===== config.mk =====
export PLATFORM = asap7
export DESIGN_NAME = wb_port_arbiter_flat
export DESIGN_NICKNAME = d
export VERILOG_FILES = /design/src/rtl/wb_port_arbiter_if.sv /design/src/rtl/wb_port_arbiter.sv /design/src/flat_wrapper.sv
export SDC_FILE = /design/constraint.sdc
export NUM_CORES = 1
export LEC_CHECK = 0
export ABC_CLOCK_PERIOD_IN_PS = 600
export BUFFER_PORTS_ARGS = -buffer_cell BUFx2_ASAP7_75t_R
export CORE_ASPECT_RATIO = 1.4
export CORE_UTILIZATION = 56
export CORNER = WC
export DETAILED_ROUTE_END_ITERATION = 16
export PLACE_DENSITY = 0.94
export SYNTH_ARGS = -nofsm -noshare
export SYNTH_HDL_FRONTEND = slang
export SYNTH_SLANG_ARGS = --single-unit

===== constraint.sdc =====
# times in ps, capacitances in fF
create_clock -name clk -period 600 [get_ports clk]
set_clock_uncertainty 5 [all_clocks]
set_input_delay 0 -clock clk [delete_from_list [all_inputs] [get_ports clk]]
set_output_delay 0 -clock clk [all_outputs]
set_load 5 [all_outputs]

===== src/rtl/wb_port_arbiter_if.sv =====
// Write-port arbitration bundle: pipeline and long-latency write requests,
// ID-stage hazard queries, and the resulting register file write port.
interface wb_port_arbiter_if;
  logic        pipe_we;
  logic [4:0]  pipe_waddr;
  logic [31:0] pipe_wdata;
  logic        ll_issue;
  logic [4:0]  ll_issue_addr;
  logic        ll_valid;
  logic [4:0]  ll_waddr;
  logic [31:0] ll_wdata;
  logic        ll_ready;
  logic        id_re1;
  logic [4:0]  id_raddr1;
  logic        id_re2;
  logic [4:0]  id_raddr2;
  logic        id_we;
  logic [4:0]  id_waddr;
  logic        rf_we;
  logic [4:0]  rf_waddr;
  logic [31:0] rf_wdata;
  logic        hazard_stall;
  logic        starve_stall;

  modport master (
    output pipe_we, pipe_waddr, pipe_wdata,
    output ll_issue, ll_issue_addr,
    output ll_valid, ll_waddr, ll_wdata,
    input  ll_ready,
    output id_re1, id_raddr1, id_re2, id_raddr2, id_we, id_waddr,
    input  rf_we, rf_waddr, rf_wdata, hazard_stall, starve_stall
  );

  modport slave (
    input  pipe_we, pipe_waddr, pipe_wdata,
    input  ll_issue, ll_issue_addr,
    input  ll_valid, ll_waddr, ll_wdata,
    output ll_ready,
    input  id_re1, id_raddr1, id_re2, id_raddr2, id_we, id_waddr,
    output rf_we, rf_waddr, rf_wdata, hazard_stall, starve_stall
  );
endinterface


===== src/rtl/wb_port_arbiter.sv =====
// Shares the single register file write port between the pipeline and
// long-latency results, tracks pending destinations and freezes on starvation.
module wb_port_arbiter #(
  parameter int unsigned STARVE_MAX = 4
) (
  input logic              clk,
  input logic              rst,
  wb_port_arbiter_if.slave bus
);
  typedef enum logic [1:0] {IDLE, WAIT, FORCE} state_t;

  localparam logic [2:0] CNT_LAST = 3'(STARVE_MAX - 1);

  state_t      state, state_nx;
  logic [2:0]  cnt, cnt_nx;
  logic [31:0] busy, busy_nx;
  logic        starve_q;
  logic        xfer;
  logic        raw1, raw2, waw;

  assign bus.ll_ready     = bus.ll_valid & ~bus.pipe_we & ~rst;
  assign xfer             = bus.ll_valid & bus.ll_ready;
  assign bus.starve_stall = starve_q;

  always_comb begin
    bus.rf_we    = 1'b0;
    bus.rf_waddr = '0;
    bus.rf_wdata = '0;
    if (!rst) begin
      if (bus.pipe_we) begin
        bus.rf_we    = 1'b1;
        bus.rf_waddr = bus.pipe_waddr;
        bus.rf_wdata = bus.pipe_wdata;
      end else if (bus.ll_valid) begin
        bus.rf_we    = 1'b1;
        bus.rf_waddr = bus.ll_waddr;
        bus.rf_wdata = bus.ll_wdata;
      end
    end
  end

  // Reads of a register being written back this cycle are forwarded by the
  // register file, so only the WAW term ignores the transfer.
  always_comb begin
    raw1 = bus.id_re1 && (bus.id_raddr1 != '0) && busy[bus.id_raddr1] &&
           !(xfer && (bus.ll_waddr == bus.id_raddr1));
    raw2 = bus.id_re2 && (bus.id_raddr2 != '0) && busy[bus.id_raddr2] &&
           !(xfer && (bus.ll_waddr == bus.id_raddr2));
    waw  = bus.id_we && (bus.id_waddr != '0) && busy[bus.id_waddr];
    bus.hazard_stall = !rst && (raw1 || raw2 || waw);
  end

  // Set is applied after clear so a same-address issue wins.
  always_comb begin
    busy_nx = busy;
    if (xfer)
      busy_nx[bus.ll_waddr] = 1'b0;
    if (bus.ll_issue && (bus.ll_issue_addr != '0))
      busy_nx[bus.ll_issue_addr] = 1'b1;
    busy_nx[0] = 1'b0;
  end

  always_comb begin
    state_nx = state;
    cnt_nx   = cnt;
    case (state)
      IDLE: begin
        if (bus.ll_valid && !bus.ll_ready) begin
          state_nx = WAIT;
          cnt_nx   = 3'd1;
        end else begin
          cnt_nx   = '0;
        end
      end
      WAIT: begin
        if (xfer || !bus.ll_valid) begin
          state_nx = IDLE;
          cnt_nx   = '0;
        end else begin
          cnt_nx = cnt + 3'd1;
          if (cnt == CNT_LAST)
            state_nx = FORCE;
        end
      end
      FORCE: begin
        if (xfer || !bus.ll_valid) begin
          state_nx = IDLE;
          cnt_nx   = '0;
        end
      end
      default: begin
        state_nx = IDLE;
        cnt_nx   = '0;
      end
    endcase
  end

  always_ff @(posedge clk) begin
    if (rst) begin
      state    <= IDLE;
      cnt      <= '0;
      busy     <= '0;
      starve_q <= 1'b0;
    end else begin
      state    <= state_nx;
      cnt      <= cnt_nx;
      busy     <= busy_nx;
      starve_q <= (state_nx == FORCE);
    end
  end
endmodule


===== src/flat_wrapper.sv =====
// flat-port wrapper written by rule: the top's interface ports become plain ports
module wb_port_arbiter_flat 
#(
  parameter int unsigned STARVE_MAX = 4
)
  (clk, rst, bus_pipe_we, bus_pipe_waddr, bus_pipe_wdata, bus_ll_issue, bus_ll_issue_addr, bus_ll_valid, bus_ll_waddr, bus_ll_wdata, bus_ll_ready, bus_id_re1, bus_id_raddr1, bus_id_re2, bus_id_raddr2, bus_id_we, bus_id_waddr, bus_rf_we, bus_rf_waddr, bus_rf_wdata, bus_hazard_stall, bus_starve_stall);
  wb_port_arbiter_if bus_i ();
  input logic clk;
  input logic rst;
  input wire logic [$bits(bus_i.pipe_we)-1:0] bus_pipe_we;
  input wire logic [$bits(bus_i.pipe_waddr)-1:0] bus_pipe_waddr;
  input wire logic [$bits(bus_i.pipe_wdata)-1:0] bus_pipe_wdata;
  input wire logic [$bits(bus_i.ll_issue)-1:0] bus_ll_issue;
  input wire logic [$bits(bus_i.ll_issue_addr)-1:0] bus_ll_issue_addr;
  input wire logic [$bits(bus_i.ll_valid)-1:0] bus_ll_valid;
  input wire logic [$bits(bus_i.ll_waddr)-1:0] bus_ll_waddr;
  input wire logic [$bits(bus_i.ll_wdata)-1:0] bus_ll_wdata;
  output wire logic [$bits(bus_i.ll_ready)-1:0] bus_ll_ready;
  input wire logic [$bits(bus_i.id_re1)-1:0] bus_id_re1;
  input wire logic [$bits(bus_i.id_raddr1)-1:0] bus_id_raddr1;
  input wire logic [$bits(bus_i.id_re2)-1:0] bus_id_re2;
  input wire logic [$bits(bus_i.id_raddr2)-1:0] bus_id_raddr2;
  input wire logic [$bits(bus_i.id_we)-1:0] bus_id_we;
  input wire logic [$bits(bus_i.id_waddr)-1:0] bus_id_waddr;
  output wire logic [$bits(bus_i.rf_we)-1:0] bus_rf_we;
  output wire logic [$bits(bus_i.rf_waddr)-1:0] bus_rf_waddr;
  output wire logic [$bits(bus_i.rf_wdata)-1:0] bus_rf_wdata;
  output wire logic [$bits(bus_i.hazard_stall)-1:0] bus_hazard_stall;
  output wire logic [$bits(bus_i.starve_stall)-1:0] bus_starve_stall;
  assign bus_i.pipe_we = bus_pipe_we;
  assign bus_i.pipe_waddr = bus_pipe_waddr;
  assign bus_i.pipe_wdata = bus_pipe_wdata;
  assign bus_i.ll_issue = bus_ll_issue;
  assign bus_i.ll_issue_addr = bus_ll_issue_addr;
  assign bus_i.ll_valid = bus_ll_valid;
  assign bus_i.ll_waddr = bus_ll_waddr;
  assign bus_i.ll_wdata = bus_ll_wdata;
  assign bus_ll_ready = bus_i.ll_ready;
  assign bus_i.id_re1 = bus_id_re1;
  assign bus_i.id_raddr1 = bus_id_raddr1;
  assign bus_i.id_re2 = bus_id_re2;
  assign bus_i.id_raddr2 = bus_id_raddr2;
  assign bus_i.id_we = bus_id_we;
  assign bus_i.id_waddr = bus_id_waddr;
  assign bus_rf_we = bus_i.rf_we;
  assign bus_rf_waddr = bus_i.rf_waddr;
  assign bus_rf_wdata = bus_i.rf_wdata;
  assign bus_hazard_stall = bus_i.hazard_stall;
  assign bus_starve_stall = bus_i.starve_stall;
  wb_port_arbiter #(.STARVE_MAX(STARVE_MAX)) u_core (.clk(clk), .rst(rst), .bus(bus_i));
endmodule

==> flow_summary.ini, run 1 <==
[status]
outcome = complete, no violations

[yosys]
synth_ff_type = DFFHQNx1
synth-async-reset-ratio_pct = 0
synth_top_cell_by_area = DFFHQNx1
syn_nets = 588
yosys_warnings = 1
ys_ff_latch = 36
synth_top_area_share_pct = 20.4
synthCells = 486
synth.area.top_cells = DFFHQNx1 (20%), OA21x2 (9.7%), OA211x2 (9.3%)
synth.most_common_cell = BUFx2
syn_area_per_cell_um2 = 0.106
synth.cells.most_frequent = BUFx2 (61), INVx1 (51), OA21x2 (49)
syn_area_um2 = 51.4
ys_types = 26
yosysSeqAreaShare_pct = 20.4

[final_layout]
n_antenna_cell = 0
areaGrowthSynthToFinish_pct = 17.9
post-route-util_pct = 68.0
fin_nets = 683
fill_cells = 471
drive_above_1_share_pct = 45.3

[floorplan]
fp-row-count = 41
die_w_um = 10.1
ioPinCount = 143
die_height_um = 13.3
core_area_um2 = 89.1
floorplan.initialDensity_pct = 57.7
die_area_um2 = 135

[clocking]
cts_tree = done
insertion_delay_ps = 79
cts.clk_slew.worst_paths_ps = 34
cts_setup_buffers = 0
clock_path_buffers = 2
postCtsResizedCells = 0
cts_inserted_buffers = 5
cts.sinks = 36
cts_root_buffer = BUFx4
cts.htree.levels = 2

[drt]
m3WireLength_um = 750
antenna_left = 0
dr_wl_m4_um = 203
remaining_drc_errors = 0
top_layer = M5
dr.pass1.iters = 5
vias_per_cell = 7.71
drt-m2-wl_um = 413
wire_per_inst_um = 2.24
vias = 5113
wl_mm = 1.48
first_iter_violations = 267

[sta]
slew_viol_final = 0
tightestPinTransition_ps = 263
fin_crit_sh_pct = 88.0
hold_viol = 0
setup_violations = 0
rsz0062_at_grt = no
maxSlewHeadroom_pct = 17.9
tns_ps = 0
max_freq_mhz = 1890
period_minus_slack_ps = 528

[placed_design]
hpwl_mm = 1.17
place_congestion = 0.619
io_buffers = 142

[grt]
overflow = 0
grt_use_total_pct = 13.1
grt_max_degree = 41
grt_pass1_vias = 4742
grt_pass1_wl_mm = 2.27

[critical_path]
critPathBufInv = 1
critical_path.top_delay_family = compound AO/OA/AOI/OAI gates
path_class = reg2out
max_stage_delay_ps = 106
end_kind = output pin
worstPathMaxFanout = 4
cp_num_cells = 8
worst_ep_arrival_time_ps = 523
critPathLaunchType = register
cp_data_required_time_ps = 595
path_cells = NAND2x1, OA211x2, OR3x1, OA211x2, OR3x1, AND4x1, OA31x2, BUFx2
crit_slowest_cell = DFFHQNx1
reg2reg_depth = 5

[hold_path]
hold_depth = 4
hold_path.class = in2reg

[power_and_ir_drop]
ir_drop_uv = 1020
finalPower_mw = 0.150
power_density_nw_per_um2 = 2480
total_leakage_power_nw = 739

[run]
cap_violations = 0
## what timing repair did
action / 4_1_cts / 5_1_grt
setup endpoints to repair: 0 / 0
hold endpoints to repair: 8 / 0
hold buffers: 12 / 0
## cell usage in the layout (no fill, tap or decap), types with 2 or more instances in the layout
cell type	count
AND3x1	23
AND4x1	5
AO21x1	37
AO221x1	5
AO32x1	37
AOI21x1	4
BUFx2	158
BUFx4	5
DFFHQNx1	36
INVx1	51
NAND2x1	48
NOR2x1	30
OA211x2	41
OA21x2	49
OAI21x1	3
OR3x1	30
OR4x1	6
OR5x1	2
XOR2x2	6
## path summary, 6_finish.rpt
kind	start	endpoint	slack, ps
min	bus_ll_valid	u_core.cnt[0]$_SDFFE_PP0P_	8
max	u_core.busy[7]$_SDFF_PP0_	bus_hazard_stall	72
min reg2reg	u_core.bus.starve_stall$_SDFF_PP0_	u_core.state[0]$_SDFF_PP0_	98
max reg2reg	u_core.bus.starve_stall$_SDFF_PP0_	u_core.cnt[2]$_SDFFE_PP0P_	293
## flip-flops by register name, summed over array words and instances (netlist names)
register and count:
u_core.cnt 3, u_core.state 1, u_core.busy 31, u_core.bus.starve_stall 1
## routing by layer
| layer | vias to the layer above | global-route usage, % |
|---|---|---|
| M7 | - | 0 |
| M6 | 0 | 0 |
| M5 | 0 | 6.15 |
| M4 | 131 | 4.53 |
| M3 | 532 | 27.7 |
| M2 | 2537 | 25.2 |
| M1 | 1913 | - |
## logic make-up (layout without fill, tap and decap cells)
kind of cell           Yosys count  in the layout  synth area share (%)
buffers and inverters          120            215                  14.9
AO/OA/AOI/OAI                  177            177                  37.2
flip-flops                      36             36                  20.4
XOR/XNOR                         7              7                  2.19
AND/OR/NAND/NOR                146            146                  25.3
## worst register-to-register path, stage by stage, from the launching register on
cell and delay [ps]:
DFFHQNx1 101, INVx1 45, OR3x1 57, AOI21x1 20, AO21x1 27, AND3x1 36
## layout make-up
| class | instances | area (µm²) | share of cell area, % |
|---|---|---|---|
| inverter | 51 | 2.23 | 3.68 |
| timing repair buffer | 157 | 11.4 | 18.9 |
| multi-input combinational | 330 | 33.2 | 54.9 |
| clock buffer | 7 | 0.787 | 1.30 |
| sequential | 36 | 10.5 | 17.3 |
| tap | 82 | 2.39 | 3.95 |
## power breakdown
part / leakage, nW / switching [mW] / internal, mW
logic: 634 / 0.0293 / 0.0262
clock network: 13.4 / 0.0177 / 0.0185
registers: 91.2 / 0.000921 / 0.0569
## stage by stage
| step | worst slack, ps | instance area (µm²) | cells | hold WS, ps |
|---|---|---|---|---|
| 6_report | 71.8 | 60.6 | 663 | 7.68 |
| 5_1_grt | 63.0 | 60.6 | 663 | 6.76 |
| 4_1_cts | 75.1 | 60.6 | 663 | 5.76 |
| 3_5_place_dp | 157 | 58.9 | 644 | 40.1 |
| 3_3_place_gp | 163 | 58.9 | 644 | 38.9 |
| 2_1_floorplan | 210 | 51.4 | 486 | -2.14 |
(Power assumes the default switching activity.)
==> run 2, diff against run 1 <==
- REMOVE_ABC_BUFFERS: not set -> 1
==> run 2 against run 1 <==
Wire length grew 1.6%; final cell count grew 0.30%; worst setup slack lost 8.5 ps; sequential cell count is the same; total power grew 10%; clock power grew 41%; count of clock-buffer cells in the layout is the same; sequential power is essentially flat; combinational power grew 0.7%; core utilization grew 0.57 points; first-iteration DRC count shrank 20%; highest routed layer unchanged.
==> flow_summary.ini, run 2 (synthesized netlist as in run 1, its figures left out) <==
[placed_design]
place_congestion = 0.577
hpwl_mm = 1.19
dpl-instance-area_um2 = 58.9
dp.cells = 644
io_buffers = 142
place_worst_setup_slack_ps = 148

[floorplan]
core_area_um2 = 89.1
fp-row-count = 41
floorplan.initialDensity_pct = 57.7
die_height_um = 13.3
die_area_um2 = 135
die_w_um = 10.1
ioPinCount = 143

[sta]
hold_viol = 0
period_minus_slack_ps = 537
fin_ws_ps = 63.2
maxSlewHeadroom_pct = 33.1
slew_viol_final = 0
fin_crit_sh_pct = 89.5
tightestPinTransition_ps = 214
fin_hold_ws_ps = 1.50
setup_violations = 0
max_freq_mhz = 1860
tns_ps = 0
rsz0062_at_grt = no

[final_layout]
fill_cells = 463
largestRegisters = u_core.busy x31, u_core.cnt x3
n_antenna_cell = 0
areaGrowthSynthToFinish_pct = 18.9
drive_above_1_share_pct = 45.5
fin_area_um2 = 61.1
largest_register_ffs = 31
fin_nets = 684
layout_commonest_cell = BUFx2
final_cell_mix = BUFx2 (158), INVx1 (51), OA21x2 (49), NAND2x1 (48), OA211x2 (41)
stdcell_count = 665
regMostFlops = u_core.busy

[critical_path]
worst_ep_arrival_time_ps = 532
r2r-start = u_core.bus.starve_stall$_SDFF_PP0_
reg2reg_depth = 5
path_class = reg2out
worstPathMaxFanout = 4
cp_data_required_time_ps = 595
rrSetupSlack_ps = 290
r2r_end = u_core.cnt[2]$_SDFFE_PP0P_
end_kind = output pin
critPathLaunchType = register

[run]
cap_violations = 0

[hold_path]
hold_end = u_core.cnt[1]$_SDFFE_PP0P_
worstHoldStart = bus_ll_valid
hold_depth = 4
hold_path.class = in2reg

[clocking]
cts_root_buffer = BUFx4
cts_tree = done
cts.htree.levels = 2
postCtsResizedCells = 0
cts.sinks = 36
insertion_delay_ps = 81
cts.clk_slew.worst_paths_ps = 35
cts_inserted_buffers = 5
clock_path_buffers = 2

[grt]
grt_pass1_vias = 4638
overflow = 0
grt_pass1_wl_mm = 2.27
grt_max_degree = 41
grt_use_total_pct = 13.1

[drt]
remaining_drc_errors = 0
wire_per_inst_um = 2.27
dr.pass1.iters = 4
wl_mm = 1.51
vias = 5167
first_iter_violations = 214
vias_per_cell = 7.77
antenna_left = 0

[status]
outcome = complete, no violations

[power_and_ir_drop]
power_density_nw_per_um2 = 2700
ir_drop_uv = 1210
total_leakage_power_nw = 750
run 2: worst max-delay path by stage:
| stage | startpoint | endpoint | cells after the start |
|---|---|---|---|
| after floorplan | rst | bus_hazard_stall | 6 |
| after global placement | bus_id_waddr[0] | bus_hazard_stall | 9 |
| after detailed placement | bus_id_waddr[0] | bus_hazard_stall | 9 |
| after CTS | u_core.busy[5]$_SDFF_PP0_ | bus_hazard_stall | 8 |
| after global routing | u_core.busy[7]$_SDFF_PP0_ | bus_hazard_stall | 8 |
| final | u_core.busy[5]$_SDFF_PP0_ | bus_hazard_stall | 8 |
run 2: power by group:
| group | internal, mW | leakage [nW] | switching, mW | total, mW |
|---|---|---|---|---|
| Clock | 0.0308 | 23.5 | 0.0201 | 0.0509 |
| Combinational | 0.0262 | 635 | 0.0297 | 0.0565 |
| Sequential | 0.0568 | 91.2 | 0.000901 | 0.0577 |
run 2: layout make-up:
type                       instances  area, µm²  area share [%]
sequential                        36       10.5            17.2
multi-input combinational        330       33.2            54.4
timing repair buffer             158       11.5            18.8
clock buffer                       7       1.15            1.88
clock inverter                     1     0.0729           0.119
tap                               82       2.39            3.91
inverter                          51       2.23            3.65
run 2: stage by stage:
step                      total power [mW]  utilization, %
after detailed placement             0.115            66.2
final                                0.165            68.6
after global placement               0.114            66.2
after CTS                            0.165            68.6
after floorplan                     0.0914               -
after global routing                 0.169            68.6
run 2: timing repair:
action	CTS	global route
hold buffers	13	0
endpoints found under the hold margin	23	0
setup buffers	0	0
run 2: routing by layer:
metal / up-vias / GRT usage (%) / wire (µm)
M1: 1916 / - / -
M2: 2667 / 25.5 / 422
M3: 537 / 29.8 / 779
M4: 47 / 4.99 / 268
M5: 0 / 3.11 / 37
M6: 0 / 0 / 0
M7: - / 0 / 0
run 2: critical path, cell delays in order (launching register included):
cell	delay, ps
DFFHQNx1	105
NAND2x1	21
OA211x2	65
OR3x1	45
OA211x2	53
OR3x1	45
AND4x1	32
OA31x2	38
BUFx2	45
==> run 3, diff against run 2 <==
- PLACE_DENSITY: 0.94 -> 0.95
- SLEW_MARGIN: not set -> 20
==> run 3 against run 2 <==
The run now ends with negative hold slack unresolved; sequential share of layout area is 0.082 points lower; worst hold slack got worse by 2.8 ps; fmax down 0.42%; sequential power barely moved; register-to-register slack better by 8 ps; via count down 2.7%; critical path type unchanged; largest power group unchanged; highest routed layer unchanged.
==> flow_summary.ini, run 3 (synthesized netlist as in run 1, its figures left out) <==
[placed_design]
dpl-instance-area_um2 = 59.0
place_congestion = 0.594
io_buffers = 142
hpwl_mm = 1.17

[sta]
fin_hold_ws_ps = -1.32
tns_ps = 0
fin_crit_sh_pct = 89.8
max_freq_mhz = 1860
slew_viol_final = 0
hold_viol = 3
setup_violations = 0
tightestPinTransition_ps = 215
rsz0062_at_grt = no
maxSlewHeadroom_pct = 32.8
period_minus_slack_ps = 539

[clocking]
cts.htree.levels = 2
cts.sinks = 36
insertion_delay_ps = 82
postCtsHoldBufs = 15
clock_path_buffers = 2
cts_inserted_buffers = 5
cts_tree = done
cts_setup_buffers = 0
cts.clk_slew.worst_paths_ps = 36
postCtsResizedCells = 0
cts_root_buffer = BUFx4

[critical_path]
path_class = reg2out
crit_start = u_core.busy[7]$_SDFF_PP0_
r2r-start = u_core.bus.starve_stall$_SDFF_PP0_
worstPathMaxFanout = 4
critPathLaunchType = register
cp_data_required_time_ps = 595
end_kind = output pin
worst_ep_arrival_time_ps = 534

[final_layout]
post-route-util_pct = 68.9
fill_cells = 462
drive_above_1_share_pct = 45.8
layout_commonest_cell = BUFx2
multi_input_area_um2 = 33.2
largestRegisters = u_core.busy x31, u_core.cnt x3
fin_nets = 688
largest_register_ffs = 31
final_cell_mix = BUFx2 (162), INVx1 (51), OA21x2 (49), NAND2x1 (48), OA211x2 (41)
areaGrowthSynthToFinish_pct = 19.5
ff_latch_area_um2 = 10.5
fin_area_um2 = 61.4
n_antenna_cell = 0
regMostFlops = u_core.busy

[drt]
vias = 5028
dr_wl_m4_um = 249
first_iter_violations = 290
remaining_drc_errors = 0
antenna_left = 0
top_layer = M5
dr.pass1.iters = 4
vias_per_cell = 7.52
wire_per_inst_um = 2.22
wl_mm = 1.48
m3WireLength_um = 753
drt-m2-wl_um = 435

[run]
cap_violations = 0

[floorplan]
ioPinCount = 143
die_w_um = 10.1
core_area_um2 = 89.1
fp-row-count = 41
floorplan.initialDensity_pct = 57.7
die_height_um = 13.3
die_area_um2 = 135

[grt]
overflow = 0
grt_pass1_vias = 4586
grt_use_total_pct = 12.9
grt_pass1_wl_mm = 2.24
grt_max_degree = 41

[status]
outcome = finished with violations
failed_checks = negative hold slack

[power_and_ir_drop]
total_leakage_power_nw = 755
ir_drop_uv = 1500
power_density_nw_per_um2 = 2700

[hold_path]
worstHoldStart = rst
hold_path.class = in2reg
==> run 3: cell type report <==
cell class / instances / share of cell area (%)
clock inverters: 1 / 0.119
repair buffers: 162 / 19.2
flip-flops and latches: 36 / 17.1
well taps: 82 / 3.89
inverters: 51 / 3.63
clock buffers: 7 / 1.88
multi-input cells: 330 / 54.1
==> run 3: through the flow <==
stage / power [mW] / setup WS [ps] / std cells
6_report: 0.166 / 61.0 / 669
5_1_grt: 0.169 / 53.5 / 669
4_1_cts: 0.165 / 64.1 / 668
3_5_place_dp: 0.115 / 149 / 645
3_3_place_gp: 0.114 / 156 / 645
2_1_floorplan: 0.0914 / 65.4 / 417
==> run 3: worst paths after layout <==
kind	end	slack (ps)	depth (start not counted)
worst max register to register	u_core.cnt[2]$_SDFFE_PP0P_	298	5
worst max-delay path	bus_hazard_stall	61	8
worst min register to register	u_core.state[0]$_SDFF_PP0_	95	1
worst min-delay path	u_core.busy[31]$_SDFF_PP0_	-1	4
==> run 3: per-layer routing <==
metal | global-route usage, % | vias to the layer above
M1 | - | 1924
M4 | 4.87 | 37
M3 | 28.7 | 460
M7 | 0 | -
M2 | 25.1 | 2607
M5 | 3.54 | 0
M6 | 0 | 0
==> run 3: worst max-delay path, stage by stage (launching register included) <==
cell	delay [ps]
DFFHQNx1	106
NAND2x1	21
OA211x2	64
OR3x1	45
OA211x2	53
OR3x1	45
AND4x1	32
OA31x2	39
BUFx2	45
==> run 3: where the power goes <==
part / switching, mW / internal [mW] / leakage (nW) / total, mW
sequential: 0.000895 / 0.0567 / 91.2 / 0.0577
combinational: 0.0294 / 0.0265 / 640 / 0.0565
clock: 0.0209 / 0.0308 / 23.5 / 0.0518
